$ cat src/rtl/bicubic_lane_sync_if.sv
// Handshake bundle between the bicubic window source, the per-channel interpolation lanes
// and the joined-result sink.
interface bicubic_lane_sync_if #(
  parameter int unsigned NCH           = 3,
  parameter int unsigned CHANNEL_WIDTH = 8,
  parameter int unsigned NPIX          = 16,
  parameter int unsigned NOUT          = 4
);
  logic                              bf_req_valid;
  logic                              bcci_req_ready;
  logic [NPIX*NCH*CHANNEL_WIDTH-1:0] bf_req_data;
  logic [NCH-1:0]                    lane_req_valid;
  logic [NCH-1:0]                    lane_req_ready;
  logic [NCH*NPIX*CHANNEL_WIDTH-1:0] lane_req_data;
  logic [NCH-1:0]                    lane_rsp_valid;
  logic [NCH-1:0]                    lane_rsp_ready;
  logic [NCH*NOUT*CHANNEL_WIDTH-1:0] lane_rsp_data;
  logic                              bcci_rsp_valid;
  logic                              bf_rsp_ready;
  logic [NOUT*NCH*CHANNEL_WIDTH-1:0] bcci_rsp_data;

  modport slave (
    input  bf_req_valid, bf_req_data, lane_req_ready, lane_rsp_valid, lane_rsp_data,
           bf_rsp_ready,
    output bcci_req_ready, lane_req_valid, lane_req_data, lane_rsp_ready, bcci_rsp_valid,
           bcci_rsp_data
  );

  modport master (
    output bf_req_valid, bf_req_data, lane_req_ready, lane_rsp_valid, lane_rsp_data,
           bf_rsp_ready,
    input  bcci_req_ready, lane_req_valid, lane_req_data, lane_rsp_ready, bcci_rsp_valid,
           bcci_rsp_data
  );
endinterface

$ cat src/rtl/bicubic_lane_sync.sv
// Forks each pixel window out to NCH single-channel lanes and rejoins the lane results
// through per-lane FIFOs, counting joined beats per frame.
module bicubic_lane_sync #(
  parameter int unsigned NCH           = 3,
  parameter int unsigned CHANNEL_WIDTH = 8,
  parameter int unsigned NPIX          = 16,
  parameter int unsigned NOUT          = 4,
  parameter int unsigned DEPTH         = 4,
  parameter int unsigned FRAME_BEATS   = 4876,
  localparam int unsigned CW           = (FRAME_BEATS > 1) ? $clog2(FRAME_BEATS) : 1
) (
  input  logic                clk,
  input  logic                rst_n,
  bicubic_lane_sync_if.slave  bus,
  output logic [CW-1:0]       beat_cnt,
  output logic                frame_done
);
  localparam int unsigned AW = $clog2(DEPTH);
  localparam int unsigned RW = NOUT * CHANNEL_WIDTH;

  typedef logic [AW:0] ptr_t;

  logic [NCH-1:0] sent_q, sent_d, lane_hs;
  logic           req_hs;

  ptr_t           wptr_q [NCH];
  ptr_t           wptr_d [NCH];
  ptr_t           rptr_q [NCH];
  ptr_t           rptr_d [NCH];
  logic [RW-1:0]  mem_q  [NCH][DEPTH];
  logic [NCH-1:0] full, empty, push;
  logic           pop;

  logic [CW-1:0]  beat_cnt_q, beat_cnt_d;
  logic           frame_done_q, frame_done_d;

  // Fork: channel-major lanes are a pure re-slicing of the pixel-major window.
  always_comb begin
    bus.lane_req_data = '0;
    for (int c = 0; c < NCH; c++) begin
      for (int p = 0; p < NPIX; p++) begin
        bus.lane_req_data[(c*NPIX+p)*CHANNEL_WIDTH +: CHANNEL_WIDTH] =
          bus.bf_req_data[(p*NCH+NCH-1-c)*CHANNEL_WIDTH +: CHANNEL_WIDTH];
      end
    end
  end

  assign bus.lane_req_valid = {NCH{bus.bf_req_valid}} & ~sent_q;
  assign lane_hs            = bus.lane_req_valid & bus.lane_req_ready;
  assign bus.bcci_req_ready = &(sent_q | bus.lane_req_ready);
  assign req_hs             = bus.bf_req_valid & bus.bcci_req_ready;
  assign sent_d             = req_hs ? '0 : (sent_q | lane_hs);

  // Join: extra pointer MSB tells full from empty when the index bits match.
  always_comb begin
    full  = '0;
    empty = '0;
    for (int c = 0; c < NCH; c++) begin
      full[c]  = (wptr_q[c][AW] != rptr_q[c][AW]) &&
                 (wptr_q[c][AW-1:0] == rptr_q[c][AW-1:0]);
      empty[c] = (wptr_q[c] == rptr_q[c]);
    end
  end

  assign bus.lane_rsp_ready = ~full;
  assign push               = bus.lane_rsp_valid & ~full;
  assign bus.bcci_rsp_valid = ~|empty;
  assign pop                = bus.bcci_rsp_valid & bus.bf_rsp_ready;

  always_comb begin
    bus.bcci_rsp_data = '0;
    for (int c = 0; c < NCH; c++) begin
      for (int j = 0; j < NOUT; j++) begin
        bus.bcci_rsp_data[(j*NCH+NCH-1-c)*CHANNEL_WIDTH +: CHANNEL_WIDTH] =
          mem_q[c][rptr_q[c][AW-1:0]][j*CHANNEL_WIDTH +: CHANNEL_WIDTH];
      end
    end
  end

  always_comb begin
    for (int c = 0; c < NCH; c++) begin
      wptr_d[c] = wptr_q[c] + ptr_t'(push[c]);
      rptr_d[c] = rptr_q[c] + ptr_t'(pop);
    end
  end

  always_comb begin
    beat_cnt_d   = beat_cnt_q;
    frame_done_d = 1'b0;
    if (pop) begin
      if (beat_cnt_q == CW'(FRAME_BEATS - 1)) begin
        beat_cnt_d   = '0;
        frame_done_d = 1'b1;
      end else begin
        beat_cnt_d = beat_cnt_q + CW'(1);
      end
    end
  end

  always_ff @(posedge clk or negedge rst_n) begin
    if (!rst_n) begin
      sent_q       <= '0;
      beat_cnt_q   <= '0;
      frame_done_q <= 1'b0;
      for (int c = 0; c < NCH; c++) begin
        wptr_q[c] <= '0;
        rptr_q[c] <= '0;
      end
    end else begin
      sent_q       <= sent_d;
      beat_cnt_q   <= beat_cnt_d;
      frame_done_q <= frame_done_d;
      for (int c = 0; c < NCH; c++) begin
        wptr_q[c] <= wptr_d[c];
        rptr_q[c] <= rptr_d[c];
      end
    end
  end

  // Storage needs no reset: the pointers alone define which entries are live.
  always_ff @(posedge clk) begin
    for (int c = 0; c < NCH; c++) begin
      if (push[c]) mem_q[c][wptr_q[c][AW-1:0]] <= bus.lane_rsp_data[c*RW +: RW];
    end
  end

  assign beat_cnt   = beat_cnt_q;
  assign frame_done = frame_done_q;

endmodule

$ cat src/flat_wrapper.sv
// flat-port wrapper written by rule: the top's interface ports become plain ports
module bicubic_lane_sync_flat 
#(
  parameter int unsigned NCH           = 3,
  parameter int unsigned CHANNEL_WIDTH = 8,
  parameter int unsigned NPIX          = 16,
  parameter int unsigned NOUT          = 4,
  parameter int unsigned DEPTH         = 4,
  parameter int unsigned FRAME_BEATS   = 4876,
  localparam int unsigned CW           = (FRAME_BEATS > 1) ? $clog2(FRAME_BEATS) : 1
)
  (clk, rst_n, beat_cnt, frame_done, bus_bf_req_valid, bus_bf_req_data, bus_lane_req_ready, bus_lane_rsp_valid, bus_lane_rsp_data, bus_bf_rsp_ready, bus_bcci_req_ready, bus_lane_req_valid, bus_lane_req_data, bus_lane_rsp_ready, bus_bcci_rsp_valid, bus_bcci_rsp_data);
  bicubic_lane_sync_if #(.NCH(NCH), .CHANNEL_WIDTH(CHANNEL_WIDTH), .NPIX(NPIX), .NOUT(NOUT)) bus_i ();
  input  logic clk;
  input  logic rst_n;
  output logic [CW-1:0] beat_cnt;
  output logic frame_done;
  input wire logic [$bits(bus_i.bf_req_valid)-1:0] bus_bf_req_valid;
  input wire logic [$bits(bus_i.bf_req_data)-1:0] bus_bf_req_data;
  input wire logic [$bits(bus_i.lane_req_ready)-1:0] bus_lane_req_ready;
  input wire logic [$bits(bus_i.lane_rsp_valid)-1:0] bus_lane_rsp_valid;
  input wire logic [$bits(bus_i.lane_rsp_data)-1:0] bus_lane_rsp_data;
  input wire logic [$bits(bus_i.bf_rsp_ready)-1:0] bus_bf_rsp_ready;
  output wire logic [$bits(bus_i.bcci_req_ready)-1:0] bus_bcci_req_ready;
  output wire logic [$bits(bus_i.lane_req_valid)-1:0] bus_lane_req_valid;
  output wire logic [$bits(bus_i.lane_req_data)-1:0] bus_lane_req_data;
  output wire logic [$bits(bus_i.lane_rsp_ready)-1:0] bus_lane_rsp_ready;
  output wire logic [$bits(bus_i.bcci_rsp_valid)-1:0] bus_bcci_rsp_valid;
  output wire logic [$bits(bus_i.bcci_rsp_data)-1:0] bus_bcci_rsp_data;
  assign bus_i.bf_req_valid = bus_bf_req_valid;
  assign bus_i.bf_req_data = bus_bf_req_data;
  assign bus_i.lane_req_ready = bus_lane_req_ready;
  assign bus_i.lane_rsp_valid = bus_lane_rsp_valid;
  assign bus_i.lane_rsp_data = bus_lane_rsp_data;
  assign bus_i.bf_rsp_ready = bus_bf_rsp_ready;
  assign bus_bcci_req_ready = bus_i.bcci_req_ready;
  assign bus_lane_req_valid = bus_i.lane_req_valid;
  assign bus_lane_req_data = bus_i.lane_req_data;
  assign bus_lane_rsp_ready = bus_i.lane_rsp_ready;
  assign bus_bcci_rsp_valid = bus_i.bcci_rsp_valid;
  assign bus_bcci_rsp_data = bus_i.bcci_rsp_data;
  bicubic_lane_sync #(.NCH(NCH), .CHANNEL_WIDTH(CHANNEL_WIDTH), .NPIX(NPIX), .NOUT(NOUT), .DEPTH(DEPTH), .FRAME_BEATS(FRAME_BEATS)) u_core (.clk(clk), .rst_n(rst_n), .bus(bus_i), .beat_cnt(beat_cnt), .frame_done(frame_done));
endmodule
$ cat config.mk
export PLATFORM = ihp-sg13g2
export DESIGN_NAME = bicubic_lane_sync_flat
export DESIGN_NICKNAME = d
export VERILOG_FILES = /design/src/rtl/bicubic_lane_sync_if.sv /design/src/rtl/bicubic_lane_sync.sv /design/src/flat_wrapper.sv
export SDC_FILE = /design/constraint.sdc
export NUM_CORES = 1
export LEC_CHECK = 0
export ABC_AREA = 1
export BUFFER_PORTS_ARGS = -buffer_cell sg13g2_buf_2
export CORE_AREA = 18 18 317 320
export CTS_BUF_LIST = sg13g2_buf_4 sg13g2_buf_8
export CTS_CLUSTER_SIZE = 5
export DETAILED_ROUTE_END_ITERATION = 16
export DIE_AREA = 0 0 335 338
export PLACE_DENSITY = 0.87
export SLEW_MARGIN = 20
export SYNTH_ARGS = -nofsm -noshare
export SYNTH_HDL_FRONTEND = slang
export SYNTH_SLANG_ARGS = --single-unit
$ cat constraint.sdc
create_clock -name clk -period 1.15 [get_ports clk]
set_clock_uncertainty 0.15 [all_clocks]
set_input_delay 0.115 -clock clk [delete_from_list [all_inputs] [get_ports clk]]
set_output_delay 0.115 -clock clk [all_outputs]
set_load 0.01 [all_outputs]
==> results of run 1 <==
==> timing repair <==
action	in CTS	in global routing
setup endpoints to repair	511	523
hold buffers	107	0
setup buffers	61	82
gates resized for setup	500	485
gates cloned	0	0
hold endpoints to repair	401	0
pin swaps	108	118
==> routing by layer <==
layer / vias to the layer above / global-route usage [%] / wire length (microns) / part of all wire, %
Metal1: 9171 / - / - / -
Metal2: 10755 / 30.1 / 61500 / 46
Metal3: 2036 / 18.7 / 52400 / 39
Metal4: 107 / 2.35 / 20300 / 15
Metal5: - / 0.172 / 857 / 0.63
==> registers in the layout (all words and copies together), names as in the netlist <==
| name | flops |
|---|---|
| u_core.beat_cnt | 13 |
| u_core.frame_done | 1 |
| u_core.wptr_q | 9 |
| u_core.rptr_q | 9 |
| u_core.mem_q | 384 |
| u_core.sent_q | 3 |
==> synth_stat cells (all sizes together) <==
master  instances  area share, %
xor2            2          0.077
tiehi           1          0.019
nor2           27           0.61
nand3           9           0.22
nand3b          3           0.10
inv           120            1.7
and2            1          0.024
o21ai         385            9.3
buf           537             12
a22oi          96            2.8
nor3            5           0.14
nand4           3          0.087
dfrbpq        419             55
nor4            2          0.058
xnor2          33            1.3
nand2         607             12
a21oi         199            4.8
nor2b           5           0.14
and3            1          0.034
==> cell families (layout without fill, tap and decap cells) <==
| family | count (synthesis) | count (layout) | share of synthesized area, % |
|---|---|---|---|
| AO/OA/AOI/OAI | 680 | 680 | 16.8 |
| other | 1 | 384 | 0.0193 |
| XOR/XNOR | 35 | 35 | 1.35 |
| AND/OR/NAND/NOR | 663 | 663 | 13.2 |
| buffers and inverters | 657 | 1031 | 14.1 |
| flip-flops | 419 | 419 | 54.5 |
==> per-stage QoR <==
stage               hold WS, ns  std cells  power, W
floorplan                0.0620       2838    0.0430
global placement         0.0800       2886    0.0512
detailed placement       0.0800       2887    0.0520
CTS                      0.0800       3155    0.0708
global route             0.0670       3212    0.0845
finish                   0.0800       3212    0.0819
==> worst max-delay path, delay by kind of cell, from the launching register on <==
kind / cells / cell delay (ns)
XOR/XNOR: 1 / 0.11
buffers and inverters: 4 / 0.39
flip-flops: 1 / 0.19
AO/OA/AOI/OAI: 1 / 0.16
AND/OR/NAND/NOR: 4 / 0.50
==> cell type report <==
| cell class | count | area share [%] |
|---|---|---|
| sequential | 419 | 36.7 |
| multi-input combinational | 1378 | 23.9 |
| inverter | 120 | 1.40 |
| timing repair buffer | 797 | 28.2 |
| tie | 384 | 4.98 |
| clock buffer | 113 | 4.76 |
| clock inverter | 1 | 0.00972 |
==> where the power goes <==
part | switching, W | total [W] | internal, W
logic | 0.0177 | 0.0372 | 0.0195
clock network | 0.00485 | 0.0120 | 0.00719
registers | 0.00369 | 0.0327 | 0.0290
total | 0.0263 | 0.0819 | 0.0557
==> how the worst max path moves through the flow <==
stage                     depth (start not counted)             start                     to
after CTS                                         6  u_core.rptr_q[4]     bus_bcci_rsp_valid
after floorplan                                   8  u_core.rptr_q[7]    u_core.beat_cnt[11]
after global routing                             10  u_core.rptr_q[4]   u_core.mem_q[0][198]
after global placement                            7  u_core.rptr_q[3]  bus_bcci_rsp_data[61]
after detailed placement                         11  u_core.wptr_q[3]   u_core.mem_q[0][143]
final                                            10  u_core.rptr_q[4]   u_core.mem_q[0][198]
==> impl_metrics.csv, run 1 <==
group,metric,value,unit
place,place_area,0.0425,sq mm
die,std_cell_rows,79,
die,floorplan.initialDensity,42.2,%
sta,worst_slew_pin_slew,0.229,ns
sta,setup_viol_count_final,514,
critical_path,cp_cell_sequence,"xnor2_1 -> buf_2 -> nand3b_1 -> nand2_2 -> nor2_2 -> nand2_2 -> buf_8 -> buf_8 -> buf_8 -> o21ai_1",
die,die-area,0.113,sq mm
critical_path,cp_slowest_stage_delay,0.19,ns
min_path,hold_path_depth,0,
cells_and_area,mostFrequentLayoutCell,"dfrbpq_1",
sta,timing.final.max_slew_violations,0,
yosys,netlist_area,0.0376,sq mm
detailed_routing,route.detailed.wl_per_inst,42.0,microns
min_path,hold_class,"primary input to output port",
critical_path,critPathLaunchType,"flop",
global_routing,grt_overflow,0,
clock_network,max-clock-path-buffers,3,
run_status,violated_checks,"max-fanout violations, negative setup slack",
power,irDropWorstVdd,42500,uV
sta,final.min_clock_period,1.65,ns
global_routing,first_global_vias,19846,
detailed_routing,detail_route.drc_violations,0,
critical_path,endpoint_kind,"flop",
critical_path,worstRegToRegCells,10,
cells_and_area,seq_area,0.0205,sq mm
min_path,worstHoldStart,"bus_bf_req_data[333]",
critical_path,worst_ep_required_time,1.22,ns
power,total_leakage_power,2790,nW
sta,setup_total_negative_slack,-145.14,ns
place,pre_cts_ws,-0.350,ns
die,ioPinCount,992,
run_status,result_of_the_run,"finished, violations left",
critical_path,critical_path_peak_fanout,6,
die,die_y_extent,338,microns
sta,final_ws_setup,-0.495,ns
die,design.core.area,0.0892,sq mm
critical_path,ff2ff_setup_slack,-0.50,ns
detailed_routing,postRouteWirelength,135000,microns
sta,timing.slew.headroom,90.9,%
flow_run,max-cap-violations,0,
place,place.detailed.hpwl,66700,microns
critical_path,slowest_stage,"dfrbpq_2",
cells_and_area,final_core_util,62.8,%
critical_path,timing.setup.critical_path_class,"flop to flop",
clock_network,worst_setup_hold_path_clk_slew,0.04,ns
cells_and_area,multi_input_comb_area,0.0134,sq mm
place,placement.io_buffers,223,
clock_network,tritoncts.num_buffers,101,
clock_network,clk_root_buffer_cell,"buf_8",
yosys,postSynthAreaPerCell,15.3,sq um
sta,number_of_max_fanout_violations_in_the_final_report,1,
cells_and_area,layout.cell_area.non_filler,0.0560,sq mm
place,routabilityCongestion,0.541,
cells_and_area,diodes,0,
yosys,post_synth_num_cell_types,27,
yosys,seq_area_frac_synth,54.5,%
critical_path,rr_startpoint,"u_core.rptr_q[4]",
global_routing,pin_count_of_the_biggest_net_entering_global_routing,17,
yosys,synth_seq_cells,419,
power,power_density,1460,mW/mm^2
detailed_routing,detailedRoute.firstPassIterationCount,6,
critical_path,r2r_end,"u_core.mem_q[0][198]",
clock_network,insertion_delay_of_the_later_clocked_pin_in_the_worst_skew_pair,0.38,ns
critical_path,path_common_cell,"buf_8",
cells_and_area,drive_above_1_share,34.7,%
detailed_routing,ant_nets,0,
sta,fmax,608,MHz
die,floorplan.tapcells,0,
detailed_routing,viasPerCell,6.87,
global_routing,globalRouteTotalUtil,12.5,%
cells_and_area,area.growth.synth_to_final,48.8,%
yosys,syn-instance-count,2455,
min_path,hold_end,"bus_lane_req_data[109]",
critical_path,cp_data_arrival_time,1.72,ns
cells_and_area,mostFrequentLayoutCells,"dfrbpq_1 (407), o21ai_1 (385), tiehi (384)",
detailed_routing,num_vias,22069,
clock_network,cts_tree,"done",
detailed_routing,detailedRoute.firstIterationViolations,2482,
global_routing,global_route_wire_length_before_repair,160000,microns
global_routing,antenna_found_initial,3,
cells_and_area,layout.nets,3691,
sta,layout_worst_path_cycle_share,143,%
yosys,ys_warn_count,2,
cells_and_area,layout.filler_cells,3578,
sta,final_hold_viol_count,0,
clock_network,cts_num_sinks,419,
clock_network,cts.htree.levels,4,
die,die_w,335,microns
sta,grt_setup_unrepaired,"true",
No activity file was read; power rests on OpenSTA's default activity.
==> inputs of run 2 (changes only) <==
- SETUP_SLACK_MARGIN: unset -> 0.15
==> impl_metrics.csv, run 2 (synthesis results as in run 1) <==
group,metric,value,unit
detailed_routing,postRouteWirelength,137000,microns
clock_network,cts.htree.levels,4,
die,die_y_extent,338,microns
clock_network,tritoncts.num_buffers,101,
critical_path,path_common_cell,"buf_1",
critical_path,endpoint_kind,"flop",
cells_and_area,multi_input_comb_area,0.0136,sq mm
critical_path,cp_cell_sequence,"xnor2_1 -> buf_1 -> buf_1 -> buf_1 -> buf_1 -> nand3b_1 -> nand2_2 -> nor2_2 -> nand2_2 -> buf_8 -> buf_16 -> buf_16 -> nand2_2 -> o21ai_1",
sta,timing.final.max_slew_violations,0,
sta,number_of_max_fanout_violations_in_the_final_report,1,
cells_and_area,seq_area,0.0205,sq mm
detailed_routing,detailedRoute.firstIterationViolations,2457,
critical_path,cpLargestDelayFamily,"buffers and inverters",
power,total_leakage_power,2720,nW
place,routabilityCongestion,0.541,
sta,final_hold_viol_count,4,
clock_network,cts_num_sinks,419,
global_routing,globalRouteTotalUtil,12.9,%
die,ioPinCount,992,
sta,worst_slew_pin_slew,0.215,ns
detailed_routing,detail_route.drc_violations,0,
critical_path,cp_slowest_stage_delay,0.18,ns
global_routing,first_global_vias,20461,
sta,setup_viol_count_final,517,
cells_and_area,diodes,0,
clock_network,worst_setup_hold_path_clk_slew,0.03,ns
sta,finalHoldWorstSlack,-0.0659,ns
critical_path,critPathLaunchType,"flop",
sta,timing.slew.headroom,91.4,%
place,placed_cells_incl_taps,2887,
detailed_routing,route.detailed.wl_per_inst,41.9,microns
cells_and_area,mostFrequentLayoutCell,"dfrbpq_1",
place,place.detailed.hpwl,66700,microns
critical_path,worst_ep_required_time,1.24,ns
power,irDropWorstVdd,29400,uV
run_status,result_of_the_run,"finished, violations left",
cells_and_area,layout.nets,3746,
critical_path,slowest_stage,"dfrbpq_2",
sta,layout_worst_path_cycle_share,159,%
detailed_routing,viasPerCell,6.91,
global_routing,global_route_wire_length_before_repair,165000,microns
die,design.core.area,0.0892,sq mm
cells_and_area,stdcell_count,3267,
global_routing,pin_count_of_the_biggest_net_entering_global_routing,17,
sta,grt_setup_unrepaired,"true",
die,floorplan.tapcells,0,
critical_path,timing.setup.critical_path_class,"flop to flop",
cells_and_area,final_core_util,64.9,%
critical_path,critPathBufInv,7,
critical_path,cp_data_arrival_time,1.92,ns
detailed_routing,detailedRoute.firstPassIterationCount,5,
power,power_density,1460,mW/mm^2
cells_and_area,largest_register_ff_count,384,
run_status,violated_checks,"negative hold slack, max-fanout violations, negative setup slack",
global_routing,antenna_found_initial,3,
die,floorplan.initialDensity,42.2,%
sta,final.min_clock_period,1.83,ns
global_routing,grt_overflow,0,
clock_network,cts_tree,"done",
min_path,hold_class,"primary input to flop",
clock_network,insertion_delay_of_the_later_clocked_pin_in_the_worst_skew_pair,0.39,ns
clock_network,clk_root_buffer_cell,"buf_8",
die,std_cell_rows,79,
cells_and_area,mostFrequentLayoutCells,"dfrbpq_1 (409), o21ai_1 (385), tiehi (384)",
cells_and_area,drive_above_1_share,36.1,%
place,placement.io_buffers,223,
clock_network,max-clock-path-buffers,3,
cells_and_area,area.growth.synth_to_final,53.8,%
clock_network,post_cts_hold_buffer_count,104,
sta,final_ws_setup,-0.676,ns
detailed_routing,num_vias,22589,
sta,fmax,548,MHz
detailed_routing,ant_nets,0,
flow_run,max-cap-violations,0,
die,die_w,335,microns
cells_and_area,layout.filler_cells,3438,
die,die-area,0.113,sq mm
critical_path,critical_path_peak_fanout,8,
[run 2: cell types whose count changed in the layout (fill, tap and decap cells not counted), moves of 3 or more]
cell and change:
nand2_1 +9, buf_16 +25, a21oi_2 +42, buf_2 -12, buf_4 -10, a21oi_1 -42
nand2_2 -9, buf_8 +28, dlygate4sd3_1 -3, buf_1 +27
[run 2: cell type report]
class,instances,share of cell area (%)
Tie cell,384,4.82
Clock buffer,113,4.61
Sequential cell,419,35.5
Inverter,120,1.30
Clock inverter,1,0.00941
Timing Repair Buffer,852,30.2
Multi-Input combinational cell,1378,23.5
[run 2: worst min-delay path: cells and delay by family]
| kind | cells | cell delay (ns) |
|---|---|---|
| xor+xnor | 1 | 0.06 |
| simple gates | 1 | 0.05 |
| buf+inv | 3 | 0.22 |
[run 2: metrics by stage]
step | TNS, ns | total power [W] | setup WS, ns | hold WS [ns] | instance area (sq um)
finish | -196.21 | 0.0847 | -0.676 | -0.0659 | 57900
detailed placement | -74.90 | 0.0520 | -0.350 | 0.0800 | 42500
global placement | -59.11 | 0.0512 | -0.229 | 0.0800 | 42500
global route | -243.91 | 0.0873 | -0.761 | -0.123 | 57900
floorplan | -23.90 | 0.0430 | -0.0700 | 0.0620 | 40900
CTS | -131.46 | 0.0732 | -0.457 | -0.135 | 52900
[run 2: power breakdown]
group | total (W) | switching, W | internal, W
Sequential | 0.0327 | 0.00373 | 0.0290
Combinational | 0.0399 | 0.0184 | 0.0215
Clock | 0.0121 | 0.00487 | 0.00719
Total | 0.0847 | 0.0270 | 0.0577
[run 2: repair_timing]
action / CTS / global route
gates resized for setup: 623 / 468
setup buffers: 81 / 81
pin swaps: 110 / 122
hold endpoints to repair: 400 / 10
setup endpoints to repair: 532 / 537
[run 2: worst paths after layout]
kind                                             from                   end  slack [ns]  cells past startpoint
max in group asynchronous                       rst_n      u_core.sent_q[1]        0.29                      4
worst min register to register    u_core.mem_q[0][26]   u_core.mem_q[0][26]        0.14                      2
worst min-delay path            bus_lane_rsp_valid[2]      u_core.wptr_q[0]       -0.07                      5
worst max-delay path                 u_core.rptr_q[4]  u_core.mem_q[0][212]       -0.68                     14
worst max register to register       u_core.rptr_q[4]  u_core.mem_q[0][212]       -0.68                     14
min in group asynchronous                       rst_n      u_core.rptr_q[8]        0.30                      2
[run 2: routing by layer]
layer | wire length (microns) | GRT usage, % | up-vias
Metal2 | 63600 | 31.6 | 11099
Metal5 | 670 | 0.166 | -
Metal1 | - | - | 9276
Metal4 | 19400 | 2.29 | 75
Metal3 | 53400 | 19.2 | 2139
==> inputs of run 3 (changes only) <==
- MAX_ROUTING_LAYER: unset -> Metal4
- SETUP_SLACK_MARGIN: 0.15 -> 0.02
==> impl_metrics.csv, run 3 (synthesis results as in run 1) <==
group,metric,value,unit
sta,worst_slew_pin_slew,0.307,ns
min_path,hold_class,"primary input to output port",
detailed_routing,num_vias,22071,
detailed_routing,detail_route.drc_violations,0,
detailed_routing,detailedRoute.firstPassIterationCount,6,
sta,final_hold_viol_count,0,
cells_and_area,largest_register_ff_count,384,
critical_path,slowest_stage,"o21ai_1",
place,pre_cts_ws,-0.350,ns
die,die_w,335,microns
sta,fmax,589,MHz
critical_path,worst_ep_required_time,1.18,ns
run_status,result_of_the_run,"finished, violations left",
sta,number_of_max_fanout_violations_in_the_final_report,1,
sta,final.min_clock_period,1.70,ns
detailed_routing,postRouteWirelength,132000,microns
cells_and_area,layout.cell_area.non_filler,0.0551,sq mm
run_status,violated_checks,"max-fanout violations, negative setup slack",
global_routing,globalRouteTotalUtil,17.4,%
place,place_area,0.0425,sq mm
sta,setup_total_negative_slack,-141.52,ns
place,routabilityCongestion,0.676,
cells_and_area,layout.nets,3694,
critical_path,critPathLaunchType,"flop",
power,total_leakage_power,2800,nW
clock_network,cts_num_sinks,419,
critical_path,critPathLaunch,"u_core.rptr_q[4]",
die,die-area,0.113,sq mm
cells_and_area,drive_above_1_share,33.3,%
clock_network,clk_root_buffer_cell,"buf_8",
clock_network,tritoncts.num_buffers,101,
critical_path,cp_slowest_stage_delay,0.26,ns
flow_run,max-cap-violations,0,
die,design.core.area,0.0892,sq mm
die,std_cell_rows,79,
critical_path,path_common_cell,"buf_8",
clock_network,cts.htree.levels,4,
critical_path,r2r_end,"u_core.mem_q[0][136]",
cells_and_area,stdcell_count,3219,
sta,grt_setup_unrepaired,"true",
cells_and_area,area.growth.synth_to_final,46.4,%
power,power_density,1450,mW/mm^2
critical_path,critical_path_peak_fanout,4,
global_routing,global_route_wire_length_before_repair,162000,microns
cells_and_area,mostFrequentLayoutCell,"dfrbpq_1",
global_routing,first_global_vias,19919,
critical_path,rr_startpoint,"u_core.rptr_q[4]",
place,placement.io_buffers,223,
sta,setup_viol_count_final,514,
clock_network,worst_setup_hold_path_clk_slew,0.04,ns
critical_path,worstSetupEndpoint,"u_core.mem_q[0][136]",
die,floorplan.tapcells,0,
clock_network,max-clock-path-buffers,3,
critical_path,critPathBufInv,5,
die,floorplan.initialDensity,42.2,%
sta,final_ws_setup,-0.547,ns
min_path,worstHoldStart,"bus_bf_req_data[333]",
detailed_routing,ant_nets,0,
critical_path,endpoint_kind,"flop",
detailed_routing,detailedRoute.firstIterationViolations,2853,
place,placed_cells_incl_taps,2887,
critical_path,timing.setup.critical_path_class,"flop to flop",
die,ioPinCount,992,
sta,timing.slew.headroom,87.7,%
critical_path,ff2ff_setup_slack,-0.55,ns
global_routing,grt_overflow,0,
clock_network,insertion_delay_of_the_later_clocked_pin_in_the_worst_skew_pair,0.38,ns
critical_path,cpLargestDelayFamily,"buffers and inverters",
critical_path,worstRegToRegCells,11,
power,irDropWorstVdd,36700,uV
place,place.detailed.hpwl,66700,microns
sta,timing.final.max_slew_violations,0,
critical_path,cp_data_arrival_time,1.73,ns
global_routing,antenna_found_initial,4,
sta,layout_worst_path_cycle_share,148,%
critical_path,cp_cell_sequence,"xnor2_1 -> buf_1 -> nand3b_1 -> nand2_2 -> nor2_2 -> nand2_2 -> buf_8 -> buf_16 -> buf_8 -> buf_8 -> o21ai_1",
cells_and_area,mostFrequentLayoutCells,"dfrbpq_1 (407), o21ai_1 (385), tiehi (384)",
critical_path,worstSetupPathDepth,11,
detailed_routing,viasPerCell,6.86,
global_routing,pin_count_of_the_biggest_net_entering_global_routing,17,
detailed_routing,route.detailed.wl_per_inst,41.1,microns
cells_and_area,layout.filler_cells,3710,
die,die_y_extent,338,microns
clock_network,cts_tree,"done",
[run 3: how the worst min path moves through the flow]
stage	end	cells past startpoint
floorplan	u_core.beat_cnt[0]	0
global placement	bus_lane_req_data[137]	0
detailed placement	bus_lane_req_data[137]	0
CTS	bus_lane_req_data[137]	0
global route	u_core.beat_cnt[7]	7
finish	bus_lane_req_data[109]	0
[run 3: worst register-to-register path: stages, from the launching register on]
cell,delay (ns)
dfrbpq_2,0.19
xnor2_1,0.10
buf_1,0.07
nand3b_1,0.06
nand2_2,0.10
nor2_2,0.13
nand2_2,0.09
buf_8,0.11
buf_16,0.08
buf_8,0.07
buf_8,0.08
o21ai_1,0.26
[run 3: layout make-up]
type,count,area (sq um),share of cell area [%]
Clock buffer,113,2670,4.84
Multi-Input combinational cell,1378,13200,24.0
Tie cell,384,2790,5.06
Timing Repair Buffer,800,15000,27.3
Antenna cell,4,21.8,0.0395
Inverter,120,786,1.43
Sequential cell,419,20500,37.3
Clock inverter,1,5.44,0.00988
[run 3: through the flow]
step	hold WS, ns	utilization (%)	power (W)
finish	0.0800	61.8	0.0801
floorplan	0.0620	-	0.0430
detailed placement	0.0800	47.7	0.0520
global placement	0.0800	47.7	0.0512
global route	0.0689	61.8	0.0828
CTS	0.0800	57.4	0.0708
[run 3: routing by layer]
metal | track usage (%) | routed length (microns) | vias to the layer above
Metal1 | - | - | 9181
Metal2 | 30.8 | 59000 | 10608
Metal3 | 19.1 | 53300 | 2282
Metal4 | 1.78 | 19900 | 0
Metal5 | - | 0 | -
[run 3: report_power, final]
group          internal, W  switching (W)
logic               0.0183         0.0172
registers           0.0290        0.00360
clock network      0.00719        0.00476
[run 3: timing repair]
item,CTS,global route
setup endpoints to repair,512,524
gates resized for setup,500,395
hold buffers,107,0
pin swaps,108,104
hold endpoints to repair,401,0
setup buffers,61,85
